===== src/rtl/pipe_reg_chain.sv =====
// -----------------------------------------------------------------------------
// pipe_reg_chain
//   DEPTH-stage elastic pipeline register with a valid/ready handshake, a global
//   enable and a synchronous flush. Used between pipeline units that need
//   back-pressure (fetch->decode, decode->execute). A stall never drops or
//   duplicates an item, and a flush kills every in-flight entry.
//
// Parameters
//   W        data width per stage
//   DEPTH    number of register stages (>= 1)
//   RST_VAL  reset value of every stage data register
//
// Ports
//   clk        in   clock, all state on posedge
//   rst_n      in   synchronous active-low reset (wins over flush and en)
//   en         in   global enable; 0 freezes every stage and blocks handshakes
//   flush      in   synchronous kill of all in-flight entries
//   in_valid   in   upstream has data
//   in_ready   out  stage 0 can accept this cycle
//   in_data    in   upstream data
//   out_valid  out  last stage holds valid data
//   out_ready  in   downstream accepts
//   out_data   out  last stage data, forced to zero while flush is high
//   occ        out  number of valid stages (only with PIPE_REG_CHAIN_OCC_EN)
//
// Build option
//   PIPE_REG_CHAIN_OCC_EN  defined: adds the occ port and occupancy counter.
// -----------------------------------------------------------------------------
module pipe_reg_chain #(
  parameter int unsigned    W       = 32,
  parameter int unsigned    DEPTH   = 2,
  parameter logic [W-1:0]   RST_VAL = '0
) (
  input  logic                         clk,
  input  logic                         rst_n,
  input  logic                         en,
  input  logic                         flush,
  input  logic                         in_valid,
  output logic                         in_ready,
  input  logic [W-1:0]                 in_data,
  output logic                         out_valid,
  input  logic                         out_ready,
  output logic [W-1:0]                 out_data
`ifdef PIPE_REG_CHAIN_OCC_EN
  ,
  output logic [$clog2(DEPTH+1)-1:0]   occ
`endif
);

  // Per-stage state: stage 0 faces upstream, stage DEPTH-1 drives the outputs.
  logic [DEPTH-1:0] r_v;
  logic [W-1:0]     r_d [DEPTH];

  logic [DEPTH-1:0] w_rdy;
  logic [DEPTH-1:0] w_src_v;
  logic [W-1:0]     w_src_d [DEPTH];
  logic             w_go;

  assign w_go = en & ~flush;

  // A stage can take new data when it is empty or everything downstream of it
  // can move. Written as "not all stages from here to the output are full, or
  // the output drains" so that no bit of w_rdy feeds another bit.
  always_comb begin : ready_chain
    logic w_tail_full;
    // NOTE: every variable of this block gets a value before any condition or
    // loop touches it, so no path leaves it unassigned and no latch is inferred.
    w_tail_full = 1'b1;
    w_rdy       = '0;
    for (int i = DEPTH - 1; i >= 0; i--) begin
      w_tail_full = w_tail_full & r_v[i];
      w_rdy[i]    = ~w_tail_full | out_ready;
    end
  end

  // Source of each stage: upstream port for stage 0, previous stage otherwise.
  always_comb begin : source_mux
    w_src_v    = '0;
    w_src_d    = '{default: '0};
    w_src_v[0] = in_valid;
    w_src_d[0] = in_data;
    for (int i = 1; i < DEPTH; i++) begin
      w_src_v[i] = r_v[i-1];
      w_src_d[i] = r_d[i-1];
    end
  end

  always_ff @(posedge clk) begin
    if (!rst_n) begin
      r_v <= '0;
      // NOTE: the stage data registers are reset as well because out_data
      // exposes the last one directly after reset; they are plain flops, so a
      // reset value is legal here (a RAM-backed variant could not do this).
      for (int i = 0; i < DEPTH; i++) r_d[i] <= RST_VAL;
    end else if (flush) begin
      r_v <= '0;
      for (int i = 0; i < DEPTH; i++) r_d[i] <= '0;
    end else if (en) begin
      // NOTE: non-blocking assignments make every stage sample its neighbour's
      // pre-edge value; blocking ones would ripple an item through several
      // stages in a single clock.
      for (int i = 0; i < DEPTH; i++) begin
        if (w_rdy[i]) begin
          r_v[i] <= w_src_v[i];
          // An empty source leaves a bubble; the old data is simply ignored.
          if (w_src_v[i]) r_d[i] <= w_src_d[i];
        end
      end
    end
  end

  assign in_ready  = w_go & w_rdy[0];
  assign out_valid = w_go & r_v[DEPTH-1];
  assign out_data  = flush ? '0 : r_d[DEPTH-1];

`ifdef PIPE_REG_CHAIN_OCC_EN
  localparam int unsigned OCC_W = $clog2(DEPTH + 1);

  logic [OCC_W-1:0] r_occ;
  logic             w_push;
  logic             w_pop;

  // Both handshakes are already gated by en and flush, so the counter only
  // moves on real transfers and stays within 0..DEPTH.
  assign w_push = in_valid & in_ready;
  assign w_pop  = out_valid & out_ready;

  always_ff @(posedge clk) begin
    if (!rst_n || flush) begin
      r_occ <= '0;
    end else begin
      r_occ <= r_occ + OCC_W'(w_push) - OCC_W'(w_pop);
    end
  end

  assign occ = r_occ;
`endif

endmodule


===== config.mk =====
export PLATFORM = asap7
export DESIGN_NAME = pipe_reg_chain
export DESIGN_NICKNAME = d
export VERILOG_FILES = /design/src/rtl/pipe_reg_chain.sv
export SDC_FILE = /design/constraint.sdc
export NUM_CORES = 1
export LEC_CHECK = 0
export ABC_AREA = 1
export BUFFER_PORTS_ARGS = -buffer_cell BUFx4_ASAP7_75t_R
export CORE_ASPECT_RATIO = 1.5
export CORE_UTILIZATION = 55
export CORNER = WC
export DETAILED_ROUTE_END_ITERATION = 7
export PLACE_DENSITY = 0.81
export SLEW_MARGIN = 20
export SYNTH_ARGS = -nofsm -noshare
export SYNTH_HDL_FRONTEND = slang
export SYNTH_SLANG_ARGS = --single-unit

===== constraint.sdc =====
# times in ps, capacitances in fF
create_clock -name clk -period 440 [get_ports clk]
set_input_delay 22 -clock clk [delete_from_list [all_inputs] [get_ports clk]]
set_output_delay 22 -clock clk [all_outputs]
set_load 10 [all_outputs]

==> run summary, run 1 <==
- **Core ar.** 75.63 sq um
- **Crit. path cell count** 5
- **stage delay of the slowest cell on the critical path** 113 ps
- **gp weighted congestion** 0.5070
- **leftover overflow at the end of global routing** 0
- **depth of the CTS H-tree** 3
- **synthesized area per cell** 0.1292 sq um
- **WL per Instance** 1.261 um
- **Internal** 198.3 uW
- **largest family of logic cells by synthesized area** simple AND/OR/NAND/NOR gates
- **detailed-route wire length** 696 um
- **antenna diode count** 0
- **number of filler cells placed in the layout** 389
- **data arrival time of the critical path** 454 ps
- **classification of the worst-slack hold path** in -> reg
- **num rows** 39
- **number of max-capacitance violations reported** 0
- **M3 wirelength from detailed routing** 357 um
- **crit-path max FO** 64
- **maximum frequency from static timing analysis** 2.578 GHz
- **all-layer global routing usage** 0.07877
- **worst path bufs/invs** 1
- **R2R Path Start** r_v[1]
- **final hold violations** 0
- **maximum clock path buffer count** 2
- **sequential fraction of the synthesis area** 0.4485
- **fraction of the mapped netlist area in simple logic gates** 0.2871
- **Reg area** 19.25 sq um
- **wire length on M2** 249 um
- **fin nets** 507
- **share of the clock period used by the worst path after layout** 0.8817
- **slew at the pin with the worst max-slew slack** 185.2 ps
- **fraction of synthesized cell area in xor and xnor cells** 0
- **Distinct cells, synth** 15
- **synthesis-to-finish area growth** 35.07%
- **width of the die** 9.211 um
- **proportion of power drawn by flip-flops and latches** 0.545
- **Die H** 12.82 um
- **worst ir drop on vdd** 1483 uV
- **effective utilization at floorplan** 0.5674
- **worst hold path stage count** 5
- **DR DRC count** 0
- **fraction of power spent switching nets** 0.2419
- **CTS tree** built
- **final count of negative-setup-slack endpoints** 0
- **number of nets produced by synthesis** 370
- **unrepaired setup endpoints after global routing** false
- **CTS root buffer** BUFx2_ASAP7_75t_R
- **combinational share of power** 0.123
- **worst rel slew slack** 0.4213
- **gate family responsible for the most delay along the worst path** flip-flops
- **compound-gate portion of the synthesized area** 0.1906
- **vias in the first global route** 2917
- **Num CTS Buffers** 9
- **clock power share** 0.332
- **gate count of the mapped netlist** 332
- **number of synthesized register bits** 66
- **worst setup skew after layout** 8.614 ps
- **proportion of layout cells with a drive suffix above 1** 0.4156
- **Detail Placement HPWL** 475.3 um
- **Yosys warnings** 1
- **critical path endpoint category** register
- **Worst-Skew Late Latency** 92 ps
- **run status** finished clean
- **CP cell instances** OAI21x1 -> OAI21x1 -> BUFx6f -> OR2x2 -> OAI21x1
- **clock sink count** 66
- **Top Ports** 72
- **mapped cell area** 42.91 sq um
- **area taken by multi-input logic gates** 20.50 sq um
- **share of the core filled with cells** 0.7663
- **first-pass GRT wire length** 1.208 mm
- **final slew viol count** 0
- **critical path startpoint category** register
- **via count of the routed design** 2928
- **number of search-and-repair iterations in the first detailed-routing pass** 4
- **switching power of the nets** 63.55 uW
- **kind of critical path** reg -> reg
- **iteration-0 DRC count of the detailed router** 17
- **min cycle time layout** 388.0 ps
- **minimum setup slack among reg-to-reg paths** 52 ps
- **critical path required time** 506 ps
- **routed vias/inst** 5.304
- **DRT antenna net count** 0
- **Post-CTS Resized** 0
- **RR Endpoint** r_d[0][34]
- **I/O Buffers** 71
- **cell with the largest stage delay on the worst path** DFFHQNx1_ASAP7_75t_R
- **largest net degree at the start of global routing** 65
- **synthesized-area fraction occupied by adder cells** 0
- **power density over the cells** 4533 mW/mm^2
- **Die Area** 118.1 sq um
- **Static Leakage** 821.3 nW
- **CP most frequent cell** OAI21x1_ASAP7_75t_R
- **Clock transition at path regs** 49 ps
- **source of the critical timing path** r_v[1]
- **Setup crit end** r_d[0][34]
- **FF-to-FF path depth** 5
- **M4 Routed Length** 50 um
- **Setup TNS Final** 0 ps
[worst min path at each step]
| stage | start | to | slack, ps |
|---|---|---|---|
| after detailed placement | in_data[6] | r_d[0][6] | 74 |
| after floorplan | in_data[0] | r_d[0][0] | 34 |
| after global placement | in_data[1] | r_d[0][1] | 73 |
| after CTS | flush | r_v[1] | 9 |
| final | flush | r_v[1] | 13 |
| after global routing | rst_n | r_v[1] | 8 |
[worst register-to-register path: stages, from the launching register on]
cell                  delay (ps)
DFFHQNx1_ASAP7_75t_R         113
OAI21x1_ASAP7_75t_R           52
OAI21x1_ASAP7_75t_R           26
BUFx6f_ASAP7_75t_R            55
OR2x2_ASAP7_75t_R            102
OAI21x1_ASAP7_75t_R           14
[power groups by stage]
| stage | Clock, mW | Combinational (mW) | Sequential (mW) |
|---|---|---|---|
| 2_1_floorplan | 0 | 0.0156 | 0.149 |
| 3_3_place_gp | 0 | 0.0244 | 0.149 |
| 3_5_place_dp | 0 | 0.0246 | 0.149 |
| 4_1_cts | 0.0879 | 0.0324 | 0.143 |
| 5_1_grt | 0.0920 | 0.0340 | 0.143 |
| 6_report | 0.0873 | 0.0323 | 0.143 |
[per-layer routing]
| layer | share of wire | track usage |
|---|---|---|
| M5 | 0.055 | 0.04020 |
| M7 | 0 | 0 |
| M6 | 0 | 0 |
| M2 | 0.36 | 0.1505 |
| M4 | 0.072 | 0.02497 |
| M3 | 0.51 | 0.1686 |
[cell families after synthesis]
family                 Yosys count
buffers and inverters           56
AOI/OAI and AO/OA               70
DFF                             66
and+or+nand+nor                140
[cells in the final DEF (no fill, tap or decap)]
| master | count |
|---|---|
| INVx1_ASAP7_75t_R | 36 |
| OAI21x1_ASAP7_75t_R | 67 |
| BUFx5_ASAP7_75t_R | 1 |
| NAND2x1_ASAP7_75t_R | 69 |
| OA21x2_ASAP7_75t_R | 1 |
| BUFx10_ASAP7_75t_R | 1 |
| BUFx2_ASAP7_75t_R | 80 |
| NOR3x1_ASAP7_75t_R | 1 |
| NOR2x1_ASAP7_75t_R | 36 |
| AOI211x1_ASAP7_75t_R | 1 |
| INVx2_ASAP7_75t_R | 1 |
| AO21x1_ASAP7_75t_R | 1 |
| DFFHQNx1_ASAP7_75t_R | 66 |
| AND2x2_ASAP7_75t_R | 2 |
| BUFx4_ASAP7_75t_R | 71 |
| BUFx6f_ASAP7_75t_R | 1 |
| BUFx4f_ASAP7_75t_R | 5 |
| OR2x2_ASAP7_75t_R | 32 |
| BUFx3_ASAP7_75t_R | 2 |
[sequential cells by signal, summed over array words and instances (netlist names)]
| register | count |
|---|---|
| r_d | 64 |
| r_v | 2 |
[timing repair]
action / CTS / global route
endpoints found under the hold margin: 34 / 0
setup buffers: 0 / 0
hold buffers: 67 / 0
[layout make-up]
type / instances / share of cell area
inverter: 37 / 0.02818
timing repair buffer: 145 / 0.2206
multi-input combinational: 210 / 0.3537
tap: 78 / 0.03925
clock buffer: 16 / 0.02616
sequential: 66 / 0.3321
[stage by stage]
step | instances | setup WS, ps | hold WS (ps) | power [mW] | area (sq um)
finish | 552 | 52.04 | 12.59 | 0.2627 | 57.96
global route | 552 | 36.85 | 7.833 | 0.2692 | 57.96
CTS | 552 | 53.06 | 9.398 | 0.2634 | 57.96
detailed placement | 469 | 81.51 | 73.88 | 0.1738 | 51.55
global placement | 469 | 86.89 | 73.23 | 0.1736 | 51.55
floorplan | 332 | 79.71 | 33.77 | 0.1646 | 42.91
[cells in the mapped netlist (all sizes together)]
library cell	number	area share
NOR3	1	0.0037
OA21	1	0.0024
BUF	19	0.036
NAND2	69	0.14
AO21	1	0.0020
OAI21	67	0.18
AOI211	1	0.0041
NOR2	36	0.073
DFFHQN	66	0.45
AND2	2	0.0041
INV	37	0.038
OR2	32	0.065
Note: power is estimated with default switching activity, not from simulation.
==> inputs of run 2 (changes only) <==
--- a/config.mk
+++ b/config.mk
@@ -8,10 +8,11 @@
 export ABC_AREA = 1
 export BUFFER_PORTS_ARGS = -buffer_cell BUFx4_ASAP7_75t_R
 export CORE_ASPECT_RATIO = 1.5
-export CORE_UTILIZATION = 55
+export CORE_UTILIZATION = 59
 export CORNER = WC
 export DETAILED_ROUTE_END_ITERATION = 7
-export PLACE_DENSITY = 0.81
+export PLACE_DENSITY = 0.86
+export SKIP_CTS_REPAIR_TIMING = 1
 export SLEW_MARGIN = 20
 export SYNTH_ARGS = -nofsm -noshare
 export SYNTH_HDL_FRONTEND = slang
==> constraint.sdc (replaced) <==
# times in ps, capacitances in fF
create_clock -name clk -period 460 [get_ports clk]
set_input_delay 23 -clock clk [delete_from_list [all_inputs] [get_ports clk]]
set_output_delay 23 -clock clk [all_outputs]
set_load 10 [all_outputs]
==> run 2 against run 1 <==
Design area fell by 0.15%. Highest routed layer unchanged. Non-clock buffer count did not move. Die area fell by 5.5%. Routed wire length rose by 3.3%.
==> run summary, run 2 (synthesis results as in run 1) <==
- **number of max-capacitance violations reported** 0
- **iteration-0 DRC count of the detailed router** 62
- **all-layer global routing usage** 0.07970
- **leftover overflow at the end of global routing** 0
- **gp weighted congestion** 0.5010
- **Die H** 12.45 um
- **FF-to-FF path depth** 5
- **Clock transition at path regs** 47 ps
- **worst setup skew after layout** 7.250 ps
- **power density over the cells** 4347 mW/mm^2
- **vias in the first global route** 2727
- **WL per Instance** 1.307 um
- **CTS tree** built
- **final hold violations** 0
- **critical path startpoint category** register
- **min cycle time layout** 388.8 ps
- **Num CTS Buffers** 9
- **clock sink count** 66
- **classification of the worst-slack hold path** in -> reg
- **kind of critical path** reg -> reg
- **Hold Startpoint** rst_n
- **Core ar.** 70.92 sq um
- **maximum clock path buffer count** 2
- **crit-path max FO** 21
- **Worst-Skew Late Latency** 93 ps
- **effective utilization at floorplan** 0.6051
- **antenna diode count** 0
- **depth of the CTS H-tree** 3
- **R2R Path Start** r_v[1]
- **flip-flop count of the largest register, all copies and words added** 64
- **critical path required time** 529 ps
- **first-pass GRT wire length** 1.115 mm
- **minimum setup slack among reg-to-reg paths** 71 ps
- **number of filler cells placed in the layout** 353
- **end of the worst hold path** r_v[1]
- **RR Endpoint** r_d[0][20]
- **largest net degree at the start of global routing** 65
- **width of the die** 8.963 um
- **critical path endpoint category** register
- **DRT antenna net count** 0
- **most common library cell in the layout ignoring fill and taps** BUFx2_ASAP7_75t_R
- **num rows** 38
- **worst rel slew slack** 0.4367
- **via count of the routed design** 2936
- **detailed-route wire length** 719 um
- **Static Leakage** 820.1 nW
- **most frequent cells in the layout** 80 x BUFx2_ASAP7_75t_R, 71 x BUFx4_ASAP7_75t_R, 69 x NAND2x1_ASAP7_75t_R, 67 x OAI21x1_ASAP7_75t_R, 66 x DFFHQNx1_ASAP7_75t_R
- **I/O Buffers** 71
- **slew at the pin with the worst max-slew slack** 180.3 ps
- **CTS root buffer** BUFx2_ASAP7_75t_R
- **fin nets** 507
- **worst ir drop on vdd** 1677 uV
- **DR DRC count** 0
- **register bank with the most flops** r_d
- **Detail Placement HPWL** 483.3 um
- **routed vias/inst** 5.338
- **final count of negative-setup-slack endpoints** 0
- **Setup TNS Final** 0 ps
- **Top Ports** 72
- **data arrival time of the critical path** 458 ps
- **share of the clock period used by the worst path after layout** 0.8453
- **worst hold path stage count** 4
- **synthesis-to-finish area growth** 34.86%
- **overall power of the completed layout** 251.5 uW
- **run status** finished clean
- **unrepaired setup endpoints after global routing** false
- **Die Area** 111.5 sq um
- **maximum frequency from static timing analysis** 2.572 GHz
- **number of search-and-repair iterations in the first detailed-routing pass** 2
- **proportion of layout cells with a drive suffix above 1** 0.4156
- **final slew viol count** 0
- **largest registers** r_d: 64 flops, r_v: 2 flops
run 2: changes by cell type in the layout (fill, tap and decap cells not counted):
cell,previous run,this run
BUFx3_ASAP7_75t_R,2,3
BUFx5_ASAP7_75t_R,1,0
run 2: worst max path at each step:
stage / from / to / slack, ps / cells past startpoint
2_1_floorplan: r_v[1] / r_d[0][32] / 100 / 5
3_3_place_gp: r_v[1] / r_d[0][2] / 92 / 5
3_5_place_dp: r_v[1] / r_d[0][5] / 79 / 5
4_1_cts: r_v[1] / in_ready / 70 / 5
5_1_grt: r_v[1] / in_ready / 49 / 5
6_report: r_v[1] / r_d[0][20] / 71 / 5
run 2: per-stage QoR:
step,instance area (sq um),setup slack (ps),util,hold slack [ps],cells
floorplan,42.91,99.71,-,34.77,332
global placement,51.47,91.93,0.7257,74.09,467
detailed placement,51.47,79.16,0.7257,74.71,467
CTS,52.98,69.64,0.7471,-36.63,483
global route,57.87,48.88,0.8160,5.970,550
finish,57.87,71.17,0.8160,13.06,550
run 2: final cells by class:
type | count | area (sq um) | share of cell area
multi-input combinational | 210 | 20.50 | 0.3542
sequential | 66 | 19.25 | 0.3326
timing repair buffer | 145 | 12.76 | 0.2205
tap | 76 | 2.216 | 0.03830
inverter | 37 | 1.633 | 0.02822
clock buffer | 16 | 1.516 | 0.02620
run 2: where the power goes:
part / total (mW) / internal, mW / switching [mW] / leakage, nW
Combinational: 0.0310 / 0.0150 / 0.0154 / 629
Clock: 0.0836 / 0.0393 / 0.0443 / 23.1
Sequential: 0.137 / 0.135 / 0.00138 / 167
run 2: per-layer routing:
layer,GRT usage,up-vias,routed length (um)
M5,0.03701,0,39
M4,0.04050,52,58
M3,0.1667,108,382
M2,0.1464,1487,239
M7,0,-,0
M6,0,0,0
M1,-,1289,-
run 2: worst max-delay path, cell delays in order (launching register included):
cell	delay (ps)
DFFHQNx1_ASAP7_75t_R	113
NOR2x1_ASAP7_75t_R	41
AOI211x1_ASAP7_75t_R	42
BUFx2_ASAP7_75t_R	109
NAND2x1_ASAP7_75t_R	38
OAI21x1_ASAP7_75t_R	18
==> inputs of run 3 (changes only) <==
--- a/config.mk
+++ b/config.mk
@@ -5,13 +5,13 @@
 export SDC_FILE = /design/constraint.sdc
 export NUM_CORES = 1
 export LEC_CHECK = 0
-export ABC_AREA = 1
+export ABC_AREA = 0
 export BUFFER_PORTS_ARGS = -buffer_cell BUFx4_ASAP7_75t_R
 export CORE_ASPECT_RATIO = 1.5
-export CORE_UTILIZATION = 59
+export CORE_UTILIZATION = 55
 export CORNER = WC
 export DETAILED_ROUTE_END_ITERATION = 7
-export PLACE_DENSITY = 0.86
+export PLACE_DENSITY = 0.82
 export SKIP_CTS_REPAIR_TIMING = 1
 export SLEW_MARGIN = 20
 export SYNTH_ARGS = -nofsm -noshare
==> constraint.sdc (replaced) <==
# times in ps, capacitances in fF
create_clock -name clk -period 370 [get_ports clk]
set_input_delay 18.5 -clock clk [delete_from_list [all_inputs] [get_ports clk]]
set_output_delay 18.5 -clock clk [all_outputs]
set_load 10 [all_outputs]
==> run 3 against run 2 <==
Critical path depth stayed put. Hold slack worse by 2.0 ps. Non-clock buffer count is 13 higher. Maximum frequency is 5.3% higher. Via count increased by 5.2%. First-iteration DRC count decreased by 31%. Critical path type unchanged. Critical endpoint is now r_d[0][40].
==> run summary, run 3 <==
- **run status** finished clean
- **slew at the pin with the worst max-slew slack** 148.5 ps
- **fin nets** 488
- **critical path required time** 443 ps
- **power density over the cells** 5794 mW/mm^2
- **worst rel slew slack** 0.5361
- **Worst-Skew Late Latency** 95 ps
- **largest area contributor in the synthesized netlist** DFFHQNx1_ASAP7_75t_R
- **min cycle time layout** 369.1 ps
- **num rows** 39
- **Die H** 12.61 um
- **register bank with the most flops** r_d
- **iteration-0 DRC count of the detailed router** 43
- **Detail Placement HPWL** 530.8 um
- **minimum setup slack among reg-to-reg paths** 0.9 ps
- **mapped cell area** 41.29 sq um
- **synthesized-area fraction occupied by adder cells** 0
- **synthesis-to-finish area growth** 38.31%
- **classification of the worst-slack hold path** in -> reg
- **FF-to-FF path depth** 5
- **share of the synthesized area in the top cell type** 0.4661
- **end of the worst hold path** r_d[0][17]
- **all-layer global routing usage** 0.08165
- **final count of negative-setup-slack endpoints** 0
- **Distinct cells, synth** 25
- **most frequently used cell type in the post-synthesis netlist** DFFHQNx1_ASAP7_75t_R
- **kind of critical path** reg -> reg
- **depth of the CTS H-tree** 3
- **number of search-and-repair iterations in the first detailed-routing pass** 3
- **worst hold path stage count** 4
- **effective utilization at floorplan** 0.5586
- **number of synthesized register bits** 66
- **Die Area** 114.4 sq um
- **routed vias/inst** 5.795
- **width of the die** 9.074 um
- **leftover overflow at the end of global routing** 0
- **largest net degree at the start of global routing** 33
- **source of the critical timing path** r_v[1]
- **Clock transition at path regs** 53 ps
- **fraction of synthesized cell area in xor and xnor cells** 0
- **Top Ports** 72
- **Placed Area** 49.70 sq um
- **Static Leakage** 804.5 nW
- **CTS root buffer** BUFx2_ASAP7_75t_R
- **gp weighted congestion** 0.5244
- **final hold violations** 0
- **critical path endpoint category** register
- **most frequent cells in the layout** 89 x BUFx2_ASAP7_75t_R, 69 x BUFx4_ASAP7_75t_R, 66 x DFFHQNx1_ASAP7_75t_R, 34 x AND3x1_ASAP7_75t_R, 34 x INVx1_ASAP7_75t_R
- **M4 Routed Length** 81 um
- **number of nets produced by synthesis** 342
- **WL per Instance** 1.516 um
- **critical path startpoint category** register
- **maximum frequency from static timing analysis** 2.709 GHz
- **worst ir drop on vdd** 2005 uV
- **first-pass GRT wire length** 1.167 mm
- **Async S/R FF share, synth** 0
- **gate count of the mapped netlist** 304
- **final slew viol count** 0
- **CTS tree** built
- **clock sink count** 66
- **antenna diode count** 0
- **detailed-route wire length** 808 um
- **largest cells by area after synthesis** DFFHQNx1_ASAP7_75t_R 47%, OAI22x1_ASAP7_75t_R 11%, AND3x1_ASAP7_75t_R 7.2%, AO21x1_ASAP7_75t_R 7.0%, OR2x2_ASAP7_75t_R 7.0%
- **Num CTS Buffers** 9
- **via count of the routed design** 3089
- **fraction of the mapped netlist area in simple logic gates** 0.2394
- **worst setup skew after layout** 7.306 ps
- **leading cell types by count after synthesis** 66 x DFFHQNx1_ASAP7_75t_R, 35 x INVx1_ASAP7_75t_R, 34 x AND3x1_ASAP7_75t_R
- **crit-path max FO** 19
- **Yosys warnings** 1
- **Core ar.** 73.92 sq um
- **data arrival time of the critical path** 442 ps
- **share of the clock period used by the worst path after layout** 0.9976
- **vias in the first global route** 2710
- **I/O Buffers** 71
- **largest registers** r_d: 64 flops, r_v: 2 flops
- **unrepaired setup endpoints after global routing** true
- **most common library cell in the layout ignoring fill and taps** BUFx2_ASAP7_75t_R
- **top flip-flop cell by instance count after synthesis** DFFHQNx1_ASAP7_75t_R
- **proportion of layout cells with a drive suffix above 1** 0.4725
- **largest family of logic cells by synthesized area** simple AND/OR/NAND/NOR gates
- **DRT antenna net count** 0
- **flip-flop count of the largest register, all copies and words added** 64
- **maximum clock path buffer count** 2
- **number of max-capacitance violations reported** 0
- **wire length on M2** 257 um
- **sequential fraction of the synthesis area** 0.4661
- **R2R Path Start** r_v[1]
- **RR Endpoint** r_d[0][40]
- **M3 wirelength from detailed routing** 431 um
- **Setup TNS Final** 0 ps
- **Hold Startpoint** in_data[17]
- **compound-gate portion of the synthesized area** 0.1974
- **DR DRC count** 0
- **Finished Cell Area** 57.11 sq um
- **synthesized area per cell** 0.1358 sq um
==> run 3: changes by cell type in the layout (fill, tap and decap cells not counted), moves of 4 or more <==
cell,previous run,this run
NOR2x1_ASAP7_75t_R,36,32
NAND2x1_ASAP7_75t_R,69,1
BUFx2_ASAP7_75t_R,80,89
AND3x1_ASAP7_75t_R,0,34
OAI21x1_ASAP7_75t_R,67,2
AO21x1_ASAP7_75t_R,1,33
OAI22x1_ASAP7_75t_R,0,32
==> run 3: worst max path at each step <==
stage	cells after the start	endpoint
4_1_cts	4	out_valid
6_report	5	r_d[0][40]
2_1_floorplan	5	r_d[0][32]
3_5_place_dp	5	r_d[0][41]
5_1_grt	4	out_valid
3_3_place_gp	4	r_d[0][59]
==> run 3: cell families after synthesis <==
logic type / Yosys count
compound gates: 70
flops: 66
buf+inv: 60
simple gates: 108
==> run 3: per-stage QoR <==
stage                     setup slack (ps)  utilization  hold slack (ps)  std cells  power [mW]
final                               0.9000       0.7726            11.11        533      0.3309
after global routing                -3.848       0.7726            1.437        533      0.3392
after CTS                           -11.18       0.6966           -44.59        459      0.3204
after detailed placement             11.58       0.6724            69.02        443      0.2067
after global placement               18.79       0.6724            68.75        443      0.2064
after floorplan                      25.27            -            31.22        304      0.1967
==> run 3: worst max-delay path, stage by stage, from the launching register on <==
cell and delay, ps:
DFFHQNx1_ASAP7_75t_R 114, OR2x2_ASAP7_75t_R 48, AND5x1_ASAP7_75t_R 73, NOR2x2_ASAP7_75t_R 29, BUFx10_ASAP7_75t_R 49, OAI22x1_ASAP7_75t_R 28
==> run 3: layer usage <==
| metal | GRT usage | vias to the layer above | part of all wire |
|---|---|---|---|
| M4 | 0.04176 | 54 | 0.10 |
| M6 | 0 | 0 | 0 |
| M5 | 0.04153 | 0 | 0.047 |
| M3 | 0.1653 | 156 | 0.53 |
| M2 | 0.1527 | 1581 | 0.32 |
| M7 | 0 | - | 0 |
| M1 | - | 1298 | - |
==> run 3: final cells by class <==
| type | count | area [sq um] |
|---|---|---|
| clock inverter | 2 | 0.1458 |
| tap | 78 | 2.274 |
| fill | 370 | 16.81 |
| clock buffer | 14 | 1.648 |
| sequential | 66 | 19.25 |
| inverter | 36 | 1.604 |
| timing repair buffer | 158 | 14.04 |
| multi-input combinational | 179 | 18.15 |
==> run 3: report_power, final <==
group	switching [mW]	leakage [nW]	internal, mW
clock	0.0585	30.4	0.0623
combinational	0.0184	607	0.0214
sequential	0.00134	167	0.168
total	0.0783	804	0.252
